$ cat src/rtl/mips_defs.sv
// Shared MIPS pipeline encodings for the fetch/redirect path.
package mips_defs;

  typedef enum logic [2:0] {
    BR_NONE = 3'd0,
    BR_BEQ  = 3'd1,
    BR_BNE  = 3'd2,
    BR_BGEZ = 3'd3,
    BR_BGTZ = 3'd4,
    BR_BLEZ = 3'd5,
    BR_BLTZ = 3'd6
  } br_op_e;

  typedef enum logic [1:0] {
    JMP_NONE = 2'd0,
    JMP_IMM  = 2'd1,
    JMP_REG  = 2'd2
  } jmp_op_e;

  localparam logic [31:0] DEFAULT_RESET_PC = 32'h0000_3000;

endpackage

$ cat src/rtl/pc_redirect_br_cond.sv
// Branch condition evaluation from comparator result and rs sign/zero tests.
module br_cond
  import mips_defs::*;
(
  input  logic [2:0]  br_op,
  input  logic        cmp_eq,
  input  logic [31:0] rs_val,
  output logic        cond
);

  logic rs_neg;
  logic rs_zero;

  always_comb begin
    rs_neg  = rs_val[31];
    rs_zero = (rs_val == '0);
    cond    = 1'b0;
    case (br_op)
      BR_BEQ:  cond = cmp_eq;
      BR_BNE:  cond = !cmp_eq;
      BR_BGEZ: cond = !rs_neg;
      BR_BGTZ: cond = !rs_neg && !rs_zero;
      BR_BLEZ: cond = rs_neg || rs_zero;
      BR_BLTZ: cond = rs_neg;
      default: cond = 1'b0;
    endcase
  end

endmodule

$ cat src/rtl/pc_redirect.sv
// IF program counter with delayed-branch redirect from ID and branch statistics.
module pc_redirect
  import mips_defs::*;
#(
  parameter logic [31:0] RESET_PC = DEFAULT_RESET_PC,
  parameter int unsigned CNT_W    = 32
) (
  input  logic             clk,
  input  logic             reset,
  input  logic             stall,
  input  logic             id_valid,
  input  logic [31:0]      id_pc,
  input  logic [2:0]       br_op,
  input  logic [1:0]       jmp_op,
  input  logic             cmp_eq,
  input  logic [31:0]      rs_val,
  input  logic [15:0]      imm16,
  input  logic [25:0]      idx26,
  output logic [31:0]      pc_if,
  output logic [31:0]      link_addr,
  output logic             br_taken,
  output logic [CNT_W-1:0] br_cnt,
  output logic [CNT_W-1:0] br_taken_cnt
);

  logic [31:0]      pc_q, pc_d;
  logic [CNT_W-1:0] br_cnt_q, br_cnt_d;
  logic [CNT_W-1:0] br_taken_cnt_q, br_taken_cnt_d;

  logic        cond;
  logic [31:0] pc_plus4;
  logic [31:0] br_target;
  logic [31:0] jmp_target;
  logic        is_branch;
  logic        is_jreg;
  logic        is_jimm;

  br_cond u_br_cond (
    .br_op  (br_op),
    .cmp_eq (cmp_eq),
    .rs_val (rs_val),
    .cond   (cond)
  );

  always_comb begin
    pc_plus4   = id_pc + 32'd4;
    br_target  = pc_plus4 + {{14{imm16[15]}}, imm16, 2'b00};
    jmp_target = {pc_plus4[31:28], idx26, 2'b00};
    link_addr  = id_pc + 32'd8;
    br_taken   = id_valid && cond;
    is_jreg    = id_valid && (jmp_op == JMP_REG);
    is_jimm    = id_valid && (jmp_op == JMP_IMM);
    // Only a lone branch counts; a branch paired with any jump code is ignored.
    is_branch  = id_valid && (jmp_op == JMP_NONE) &&
                 (br_op >= BR_BEQ) && (br_op <= BR_BLTZ);

    pc_d           = pc_q;
    br_cnt_d       = br_cnt_q;
    br_taken_cnt_d = br_taken_cnt_q;

    if (!stall) begin
      if (is_jreg)       pc_d = rs_val;
      else if (is_jimm)  pc_d = jmp_target;
      else if (br_taken) pc_d = br_target;
      else               pc_d = pc_q + 32'd4;

      if (is_branch) begin
        br_cnt_d = br_cnt_q + CNT_W'(1);
        if (br_taken) br_taken_cnt_d = br_taken_cnt_q + CNT_W'(1);
      end
    end
  end

  always_ff @(posedge clk or posedge reset) begin
    if (reset) begin
      pc_q           <= RESET_PC;
      br_cnt_q       <= '0;
      br_taken_cnt_q <= '0;
    end else begin
      pc_q           <= pc_d;
      br_cnt_q       <= br_cnt_d;
      br_taken_cnt_q <= br_taken_cnt_d;
    end
  end

  assign pc_if        = pc_q;
  assign br_cnt       = br_cnt_q;
  assign br_taken_cnt = br_taken_cnt_q;

endmodule
$ cat config.mk
export PLATFORM = asap7
export DESIGN_NAME = pc_redirect
export DESIGN_NICKNAME = d
export VERILOG_FILES = /design/src/rtl/mips_defs.sv /design/src/rtl/pc_redirect_br_cond.sv /design/src/rtl/pc_redirect.sv
export SDC_FILE = /design/constraint.sdc
export NUM_CORES = 1
export LEC_CHECK = 0
export ABC_AREA = 1
export BUFFER_PORTS_ARGS = -buffer_cell BUFx2_ASAP7_75t_R
export CAP_MARGIN = 20
export CORE_AREA = 1 1 31.5 16.5
export CORNER = TC
export CTS_BUF_LIST = BUFx4_ASAP7_75t_R BUFx8_ASAP7_75t_R
export DETAILED_ROUTE_END_ITERATION = 6
export DIE_AREA = 0 0 32.5 17.5
export GPL_TIMING_DRIVEN = 0
export PLACE_DENSITY = 0.65
export SYNTH_ARGS = -nofsm -noshare
export SYNTH_HDL_FRONTEND = slang
export SYNTH_SLANG_ARGS = --single-unit
$ cat constraint.sdc
# times in ps, capacitances in fF
create_clock -name clk -period 570 [get_ports clk]
set_input_delay 114 -clock clk [delete_from_list [all_inputs] [get_ports clk]]
set_output_delay 114 -clock clk [all_outputs]
set_load 0.5 [all_outputs]
==> metrics.md, run 1 <==
| Metric | Value |
|---|---|
| Port Buf Inserts | 231 |
| Clock share of power | 0.214 |
| Fin nets | 1833 |
| Async SR Flop Fraction | 1.00 |
| DRT iter0 DRCs | 228 |
| CTS tree | built |
| WP buf/inv | 5 |
| Worst hold path type | flop to flop |
| Top_reg_cell synth | DFFASRHQNx1 |
| Post-route cell area | 189 µm² |
| Area Overhead vs Synth | 17.5% |
| First-pass GRT wire length | 6810 µm |
| Vias | 13627 |
| Startpoint types | input pin |
| Most frequent CP cell | BUFx2 |
| Hold Fails Final Rpt | 0 |
| Worst-Margin Slew | 122 ps |
| RSZ-0062 raised after global routing | false |
| M2 WL | between 1500 and 2000 µm |
| Synth Register Bits | 96 |
| Relative slew slack | 0.619 |
| Max FO, Critical Path | 10 |
| Placed cell count | 1847 |
| CTS Buf Count | 9 |
| Sw frac | 0.416 |
| Final Hold Slack | 56.7 ps |
| Mapped Area | 161 µm² |
| Worst Path Required | about 460 ps |
| Seq/Total Area, Yosys | 0.226 |
| Post-route worst setup slack | 19.0 ps |
| Psw | around 270 µW |
| CTS resizes | 0 |
| Die Wd | about 33 µm |
| Residual DRC | 0 |
| Clock transition at path regs | roughly 20 ps |
| Yosys warns | 1 |
| Delay-heaviest family, CP | buffers and inverters |
| Final Non-Filler Cells | between 1500 and 2000 |
| Fmax | 1810 MHz |
| Number of diodes | 0 |
| Sink Count | 96 |
| Post-synth top area share | 0.226 |
| Max-cap violation count | 0 |
| Core ar. | 469 µm² |
| Area after DPL | 187 µm² |
| Slew Viols, Final | 0 |
| CP max-delay cell | BUFx2 |
| Initial Util | 0.344 |
| Total power | approximately 640 µW |
| CP Cell Sequence | BUFx2 -> INVx1 -> AND4x1 -> AND5x1 -> NAND2x1 -> OAI21x1 -> AOI21x1 -> AOI21x1 -> BUFx2 -> BUFx12f -> BUFx2 |
| Post-CTS Setup Bufs | 0 |
| Sequential power share | 0.297 |
| Final RePlAce weighted congestion | 0.627 |
| Peak supply drop | roughly 0.0015 V |
| Pre-CTS setup slack | -34.1 ps |
| Netlist cell types | 44 |
| Fin crit share | 0.967 |
| Vias in the first global route | 12094 |
| Clk root buf | BUFx8 |
| Power Density | 3390 nW/µm² |
| DR vias/cell | 7.32 |
| DR WL M4 | 622 µm |
| Hold-fix buffers at CTS | 0 |
| Pin count of the biggest net entering global routing | 36 |
| Worst setup path class | input pin to output pin |
| Final WL | 4720 µm |
| Status | finished clean |
| Largest cells by area after synthesis | DFFASRHQNx1 23%, XOR2x2 11%, NAND2x1 8.7% |
| Wire length per cell | 2.53 µm |
| Clock Path Buffers | 2 |
| Cells after Synth | about 1400 |
| Detailed placer's ending HPWL | 4100 µm |
| DRT antenna net count | 0 |
| Crit path DAT | 437 ps |
| Std-Cell Rows | 57 |
| Layout fillers | 2403 |
| Gr usage total | 0.0977 |
| Final setup violation count | 0 |
| Finished Core Util | 0.404 |
| Die area | roughly 570 µm² |
| Final critical-path required period | 551 ps |
| Post-synth top area cell | DFFASRHQNx1 |
| I/O Pins | 245 |
| CP endpoint kind | output pin |
| Total gr overflow | 0 |
| Syn Area/Cell | 0.117 µm² |
| Share of layout cells above drive strength 1 | 0.330 |
| CP peak stage delay | ~57 ps |
| Clock Latency Late Sink | approximately 60 ps |
| P_int | around 370 µW |
| Setup Skew | 4.71 ps |
| H-tree depth | 3 |
| Fin Setup TNS | 0 ps |
| TritonRoute pass-1 iters | 4 |
| Leakage power total | 139 nW |
| Gate power share | 0.489 |
| Die Ht | 17.5 µm |
| M3 wire length | 1800 µm |
## cell type report
| cell class | instances | area, µm² | share of cell area |
|---|---|---|---|
| Clock buffer | 9 | 1.57 | 0.00832 |
| Sequential cell | 96 | 36.4 | 0.192 |
| Clock inverter | 6 | 0.744 | 0.00393 |
| Timing Repair Buffer | 233 | 17.5 | 0.0924 |
| Tap cell | 143 | 4.17 | 0.0220 |
| Multi-Input combinational cell | 1000 | 110 | 0.581 |
| Inverter | 235 | 10.4 | 0.0549 |
| Tie cell | 96 | 4.20 | 0.0222 |
| Buffer | 44 | 4.27 | 0.0226 |
## worst paths after layout
path / slack [ps] / cells after the start / startpoint / to
worst max-delay path: 19 / 11 / rs_val[31] / br_taken
worst min-delay path: 57 / 1 / pc_if[16]$_DFFE_PP0N_ / pc_if[16]$_DFFE_PP0N_
worst max register to register: 130 / 12 / pc_if[2]$_DFFE_PP0N_ / pc_if[25]$_DFFE_PP0N_
worst min register to register: 57 / 1 / pc_if[16]$_DFFE_PP0N_ / pc_if[16]$_DFFE_PP0N_
max in group asynchronous: 379 / 3 / reset / pc_if[12]$_DFFE_PP1N_
min in group asynchronous: 72 / 2 / reset / br_taken_cnt[24]$_DFFE_PP0P_
## power groups by stage
stage / logic (mW) / registers, mW / clock network (mW)
global placement: 0.309 / 0.195 / 0
finish: 0.313 / 0.190 / 0.137
global route: 0.328 / 0.192 / 0.147
CTS: 0.314 / 0.190 / 0.141
detailed placement: 0.313 / 0.194 / 0
floorplan: 0.235 / 0.193 / 0
## state kept, by name (all words and copies together) (netlist names)
signal        flops
br_cnt           32
br_taken_cnt     32
pc_if            32
## cell usage after synthesis (8+ instances only)
cell type	n
INVx1	229
NAND2x1	161
NOR2x1	142
XOR2x2	108
DFFASRHQNx1	96
OAI21x1	93
AO21x1	84
AOI21x1	80
AND3x1	55
OA21x2	54
AND2x2	50
BUFx2	25
NAND3x1	25
NAND2x2	20
NOR2x2	16
OR3x1	16
NOR3x1	15
OR4x1	12
AND4x1	11
AND5x1	11
BUFx3	8
## cell families (layout without fill, tap and decap cells)
| family | count (synthesis) | count (layout) | share of synthesized area |
|---|---|---|---|
| adders and majority gates | 6 | 6 | 0.00579 |
| AOI/OAI and AO/OA | 337 | 337 | 0.227 |
| buffers and inverters | 279 | 527 | 0.0909 |
| and+or+nand+nor | 539 | 539 | 0.332 |
| DFF | 96 | 96 | 0.226 |
| other | 1 | 96 | 0.000271 |
| xor gates and xnor gates | 118 | 118 | 0.118 |
## layer usage
metal  track usage  vias up
M3           0.155     1036
M1               -     4988
M7               0        -
M5          0.0370        4
M2           0.251     7333
M4          0.0426      266
M6               0        0
## cells in the final DEF, fill, tap and decap left out, types with 8 or more instances in the layout
cell type | synthesis | final
BUFx2 | 25 | 256
INVx1 | 229 | 228
NAND2x1 | 161 | 161
NOR2x1 | 142 | 142
XOR2x2 | 108 | 108
DFFASRHQNx1 | 96 | 96
TIEHIx1 | 1 | 96
OAI21x1 | 93 | 93
AO21x1 | 84 | 84
AOI21x1 | 80 | 80
AND3x1 | 55 | 55
OA21x2 | 54 | 54
AND2x2 | 50 | 50
NAND3x1 | 25 | 25
NAND2x2 | 20 | 20
OR3x1 | 16 | 16
NOR2x2 | 16 | 16
NOR3x1 | 15 | 15
OR4x1 | 12 | 12
AND4x1 | 11 | 11
AND5x1 | 11 | 11
BUFx8 | 2 | 11
BUFx3 | 8 | 8
## worst register-to-register path, stage by stage, from the launching register on
cell         delay [ps]
DFFASRHQNx1          75
NOR2x1               33
AND3x1               45
AND2x2               32
INVx1                18
OR4x1                46
OR3x1                45
OR3x1                41
XOR2x2               37
AOI21x1              11
OAI21x1              14
AOI21x1              13
OAI21x1              13
Power figures use the tool's default switching activity.
==> run 2: changes to the inputs <==
--- a/config.mk
+++ b/config.mk
@@ -17,4 +17,6 @@
 export PLACE_DENSITY = 0.65
 export SYNTH_ARGS = -nofsm -noshare
 export SYNTH_HDL_FRONTEND = slang
+export SYNTH_HIERARCHICAL = 1
+export SYNTH_MINIMUM_KEEP_SIZE = 0
 export SYNTH_SLANG_ARGS = --single-unit
==> run 2 against run 1 <==
First-iteration DRC count decreased by 7.0%. Critical path depth up 1. Critical path type unchanged. Combinational power grew 4%. Die area is the same. Synthesized cell count is essentially flat. Power increased by 4.3%. Clock skew is 0.21 ps lower.
==> metrics.md, run 2 <==
| Metric | Value |
|---|---|
| First-pass GRT wire length | 6930 µm |
| Fin Setup TNS | 0 ps |
| DR vias/cell | 7.25 |
| Main combinational cell family by area after synthesis | simple AND/OR/NAND/NOR gates |
| Startpoint types | input pin |
| Status | finished clean |
| Placed cell count | 1848 |
| HP Start | pc_if[5]$_DFFE_PP0N_ |
| Gr usage total | 0.100 |
| Top_reg_cell synth | DFFASRHQNx1 |
| TritonRoute pass-1 iters | 3 |
| Max-cap violation count | 0 |
| H-tree depth | 3 |
| Total gr overflow | 0 |
| Power Density | 3530 nW/µm² |
| Largest cells by area after synthesis | DFFASRHQNx1 23%, XOR2x2 11%, NAND2x1 9.8% |
| Worst Path Required | approximately 460 ps |
| Fin nets | 1833 |
| Detailed placer's ending HPWL | 4130 µm |
| Most numerous cell in the Yosys netlist | INVx1 |
| Post-synth top area cell | DFFASRHQNx1 |
| I/O Pins | 245 |
| Die area | approximately 570 µm² |
| RSZ-0062 raised after global routing | false |
| Compound-cell area share of the yosys netlist | 0.220 |
| Cells after Synth | 1375 |
| Fmax | 1860 MHz |
| Area Overhead vs Synth | 17.5% |
| Yosys warns | 33 |
| Total power | 669 µW |
| Most frequent cells in the layout | 266 x BUFx2, 207 x INVx1, 180 x NAND2x1 |
| Residual DRC | 0 |
| Reg-to-Reg End | pc_if[26]$_DFFE_PP0N_ |
| Post-synth top area share | 0.226 |
| Port Buf Inserts | 233 |
| Sink Count | 96 |
| Clock Latency Late Sink | 60 ps |
| Leakage power total | 139 nW |
| Seq/Total Area, Yosys | 0.226 |
| Worst setup path class | input pin to output pin |
| CTS Buf Count | 9 |
| CP endpoint kind | output pin |
| Final RePlAce weighted congestion | about 0.6 |
| Worst r2r src | pc_if[3]$_DFFE_PP0N_ |
| Netlist cell types | 43 |
| CTS tree | built |
| Share of layout cells above drive strength 1 | 0.335 |
| Clk root buf | BUFx8 |
| Peak supply drop | between 0.0015 and 0.002 V |
| Async SR Flop Fraction | 1.00 |
| Synth Register Bits | 96 |
| Relative slew slack | 0.633 |
| Most common cell after layout, fill and taps aside | BUFx2 |
| Setup Skew | 4.50 ps |
| Synth cell count leaders | 208 x INVx1, 180 x NAND2x1, 157 x NOR2x1, 108 x XOR2x2, 103 x OAI21x1 |
| Die Wd | approximately 33 µm |
| Slew Viols, Final | 0 |
| Fraction of synthesized cell area in xor and xnor cells | 0.123 |
| Post-synthesis adder-cell area fraction | 0.00335 |
| Pin count of the biggest net entering global routing | 44 |
| Core ar. | between 400 and 500 µm² |
| Final Hold Slack | 57.1 ps |
| Std-Cell Rows | 57 |
| DRT antenna net count | 0 |
| DRT iter0 DRCs | 212 |
| Worst hold path type | flop to flop |
| Max FO, Critical Path | 19 |
| Syn Area/Cell | 0.117 µm² |
| Worst R2R Path Depth | 15 |
| Final Non-Filler Cells | 1862 |
| Vias | 13500 |
| Vias in the first global route | 11844 |
| Number of diodes | 0 |
| Hold Fails Final Rpt | 0 |
| Crit path DAT | 423 ps |
| Fin crit share | 0.942 |
| Initial Util | 0.344 |
| Final setup violation count | 0 |
| Die Ht | approximately 18 µm |
| Clock transition at path regs | 19 ps |
| Final WL | roughly 4800 µm |
| Wire length per cell | 2.58 µm |
| Post-CTS Setup Bufs | 0 |
| R2R Setup Slk | 91 ps |
| Clock Path Buffers | 2 |
| Cells on Worst Hold Path | 1 |
| Mapped Area | ~160 µm² |
| Worst-Margin Slew | 117 ps |
| Final critical-path required period | 537 ps |
| Simple-Gate Fraction of Synth Area | 0.344 |
| Hold EP | pc_if[5]$_DFFE_PP0N_ |
## run 2: worst max path at each step
stage / startpoint / to / cells after the start
global route: rs_val[31] / br_taken / 12
CTS: rs_val[31] / br_taken / 13
global placement: reset / pc_if[12]$_DFFE_PP1N_ / 2
finish: rs_val[31] / br_taken / 12
floorplan: id_pc[10] / pc_if[21]$_DFFE_PP0N_ / 17
detailed placement: id_pc[12] / pc_if[27]$_DFFE_PP0N_ / 16
## run 2: layout make-up
type,instances,area (µm²)
multi-input cells,1016,111
clock buffers,11,1.85
fillers,2449,279
clock inverters,4,0.365
inverters,216,9.61
repair buffers,235,17.7
tie cells,96,4.20
well taps,143,4.17
plain buffers,45,3.83
flip-flops and latches,96,36.4
## run 2: power breakdown
part           leakage [nW]  switching (mW)  total (mW)  internal [mW]
Clock                  2.94          0.0758       0.142         0.0665
Sequential             16.0          0.0226       0.200          0.178
Combinational           120           0.178       0.326          0.148
Total                   139           0.276       0.669          0.392
## run 2: cells by family after synthesis
logic type	count (synthesis)
buf+inv	262
xor+xnor	123
flops	96
fa+ha+maj	3
compound gates	326
simple gates	564
other cells	1
## run 2: repair_timing
action | CTS | global route
endpoints found under the hold margin | 0 | 0
gates resized for setup | 0 | 0
endpoints found under the setup margin | 0 | 1
hold buffers | 0 | 0
## run 2: critical path: stages
cell and delay, ps:
BUFx2 26, NOR2x1 19, NAND2x1 15, NOR2x1 20
NAND2x2 21, INVx2 9, AOI21x1 13, NAND2x1 15
NAND2x2 13, AND2x2 35, BUFx2 64, BUFx2 39
## run 2: through the flow
step,worst slack [ps],utilization,cell area [µm²]
2_1_floorplan,76.3,-,165
4_1_cts,7.90,0.404,189
3_3_place_gp,-56.9,0.398,186
5_1_grt,10.3,0.404,189
6_report,33.0,0.404,189
3_5_place_dp,0.617,0.399,187
## run 2: per-layer routing
metal | wire [µm] | part of all wire | global-route usage | vias to the layer above
M7 | 0 | 0 | 0 | -
M6 | 0 | 0 | 0 | 0
M5 | 277 | 0.058 | 0.0332 | 0
M4 | 628 | 0.13 | 0.0445 | 231
M3 | 1740 | 0.36 | 0.148 | 943
M2 | 2160 | 0.45 | 0.274 | 7361
M1 | - | - | - | 4965
==> run 3: changes to the inputs <==
--- a/config.mk
+++ b/config.mk
@@ -8,13 +8,13 @@
 export ABC_AREA = 1
 export BUFFER_PORTS_ARGS = -buffer_cell BUFx2_ASAP7_75t_R
 export CAP_MARGIN = 20
-export CORE_AREA = 1 1 31.5 16.5
+export CORE_AREA = 1 1 26.5 14
 export CORNER = TC
 export CTS_BUF_LIST = BUFx4_ASAP7_75t_R BUFx8_ASAP7_75t_R
 export DETAILED_ROUTE_END_ITERATION = 6
-export DIE_AREA = 0 0 32.5 17.5
-export GPL_TIMING_DRIVEN = 0
-export PLACE_DENSITY = 0.65
+export DIE_AREA = 0 0 27.5 15
+export GPL_TIMING_DRIVEN = 1
+export PLACE_DENSITY = 0.83
 export SYNTH_ARGS = -nofsm -noshare
 export SYNTH_HDL_FRONTEND = slang
 export SYNTH_HIERARCHICAL = 1
==> run 3 against run 2 <==
Power down 0.61%. Global-route usage grew 0.52 points. Sequential power about the same. Critical path type unchanged.
==> metrics.md, run 3 (synthesis results as in run 2) <==
| Metric | Value |
|---|---|
| Clock Path Buffers | 2 |
| Crit path DAT | roughly 390 ps |
| Pin count of the biggest net entering global routing | between 70 and 80 |
| Std-Cell Rows | 47 |
| DRT antenna net count | 0 |
| Final WL | 3640 µm |
| Core ar. | 323 µm² |
| CP max-delay cell | AND3x1 |
| Delay-heaviest family, CP | simple AND/OR/NAND/NOR gates |
| Clock Latency Late Sink | 57 ps |
| Vias in the first global route | 11775 |
| Setup Skew | 5.07 ps |
| Worst R2R Path Depth | 14 |
| Post-route cell area | between 150 and 200 µm² |
| Peak supply drop | 0.00216 V |
| Worst-Margin Slew | 252 ps |
| Die Wd | 27.5 µm |
| Area after DPL | about 180 µm² |
| Die Ht | 15 µm |
| Cells on Worst Hold Path | 1 |
| First-pass GRT wire length | between 5000 and 6000 µm |
| Startpoint types | input pin |
| CP peak stage delay | 44 ps |
| Area Overhead vs Synth | 16.1% |
| Max FO, Critical Path | 5 |
| Detailed placer's ending HPWL | 3090 µm |
| Final critical-path required period | a little over 500 ps |
| M3 wire length | about 1800 µm |
| I/O Pins | 245 |
| CTS resizes | 0 |
| Post-CTS Setup Bufs | 0 |
| Most frequent cells in the layout | 244 x BUFx2, 205 x INVx1, 180 x NAND2x1 |
| DRT iter0 DRCs | 226 |
| Most frequent CP cell | BUFx2 |
| Worst setup path class | input pin to output pin |
| WP buf/inv | 3 |
| Relative slew slack | 0.212 |
| Fmax | 1970 MHz |
| DR WL M4 | 330 µm |
| Port Buf Inserts | 244 |
| Worst hold path type | flop to flop |
| Gr usage total | 0.106 |
| Hold-fix buffers at CTS | 0 |
| CP Cell Sequence | BUFx2 -> NAND2x1 -> NOR2x1 -> AND3x1 -> BUFx3 -> AND4x1 -> AND5x1 -> XOR2x2 -> BUFx2 |
| Slew Viols, Final | 0 |
| Most common cell after layout, fill and taps aside | BUFx2 |
| Hold Fails Final Rpt | 0 |
| Vias | between 10000 and 15000 |
| Reg area | 36.4 µm² |
| Share of layout cells above drive strength 1 | 0.329 |
| Initial Util | 0.499 |
| Status | finished clean |
| Fin Setup TNS | 0 ps |
| WP depth | 9 |
| DR vias/cell | 6.91 |
| M2 WL | 1250 µm |
| CTS tree | built |
| Pre-CTS setup slack | 27.2 ps |
| Die area | 413 µm² |
| Fin crit share | 0.889 |
| Total gr overflow | 0 |
| Post-route worst setup slack | 63.1 ps |
| Final RePlAce weighted congestion | 0.596 |
| TritonRoute pass-1 iters | 3 |
| Wire length per cell | 2.00 µm |
| CTS Buf Count | 9 |
| Max-cap violation count | 0 |
| CP endpoint kind | output pin |
| Final Hold Slack | 57.0 ps |
| Sink Count | 96 |
| Residual DRC | 0 |
| Leakage power total | 136 nW |
| Final setup violation count | 0 |
| Total power | 664 µW |
| Clock transition at path regs | ~21 ps |
| Worst Path Required | 456 ps |
| H-tree depth | 3 |
| Power Density | roughly 3600 nW/µm² |
| Clk root buf | BUFx8 |
| Number of diodes | 0 |
| RSZ-0062 raised after global routing | false |
| Fin nets | approximately 1800 |
| Layout fillers | between 1500 and 2000 |
| Multi-input logic area | ~110 µm² |
## run 3: cell types whose count changed in the layout (fill, tap and decap cells not counted), sizes merged
| cell | change |
|---|---|
| CKINVDC | +2 |
| BUF | -20 |
## run 3: final cells by class
type | instances | area share
Sequential cell | 96 | 0.195
Tap cell | 118 | 0.0184
Multi-Input combinational cell | 1016 | 0.594
Timing Repair Buffer | 261 | 0.104
Clock inverter | 6 | 0.00592
Tie cell | 96 | 0.0224
Clock buffer | 10 | 0.00935
Inverter | 216 | 0.0515
## run 3: routing by layer
layer,track usage,up-vias,part of all wire
M1,-,4930,-
M2,0.226,6616,0.34
M3,0.224,791,0.50
M4,0.0223,237,0.091
M5,0.0404,0,0.066
M6,0,0,0
M7,0,-,0
## run 3: worst register-to-register path, stage by stage (launching register included)
cell	delay (ps)
DFFASRHQNx1	80
NOR2x1	30
AND3x1	40
NAND2x1	20
NOR2x1	24
AND3x1	60
NAND3x1	32
OR3x1	39
NOR2x1	26
NAND2x1	25
NOR2x1	16
XOR2x2	30
AOI21x1	14
AOI21x1	14
OAI21x1	13
## run 3: power by group
part	switching, mW	internal [mW]	leakage (nW)
Clock	0.0825	0.0680	3.34
Sequential	0.0223	0.178	16.0
Combinational	0.168	0.145	117
## run 3: worst paths after layout
path                                 startpoint                    end  slack (ps)
setup / recovery                      id_pc[18]          link_addr[29]          63
setup reg to reg           pc_if[3]$_DFFE_PP0N_  pc_if[26]$_DFFE_PP0N_          87
max in group asynchronous                 reset  pc_if[22]$_DFFE_PP0N_         349
min in group asynchronous                 reset   pc_if[1]$_DFFE_PP0P_          94
hold / removal             pc_if[4]$_DFFE_PP0N_   pc_if[4]$_DFFE_PP0N_          57
hold reg to reg            pc_if[4]$_DFFE_PP0N_   pc_if[4]$_DFFE_PP0N_          57
## run 3: per-stage QoR
step,util,cells
after floorplan,-,1470
after global placement,0.571,1803
after detailed placement,0.571,1803
after CTS,0.580,1819
after global routing,0.580,1819
final,0.580,1819
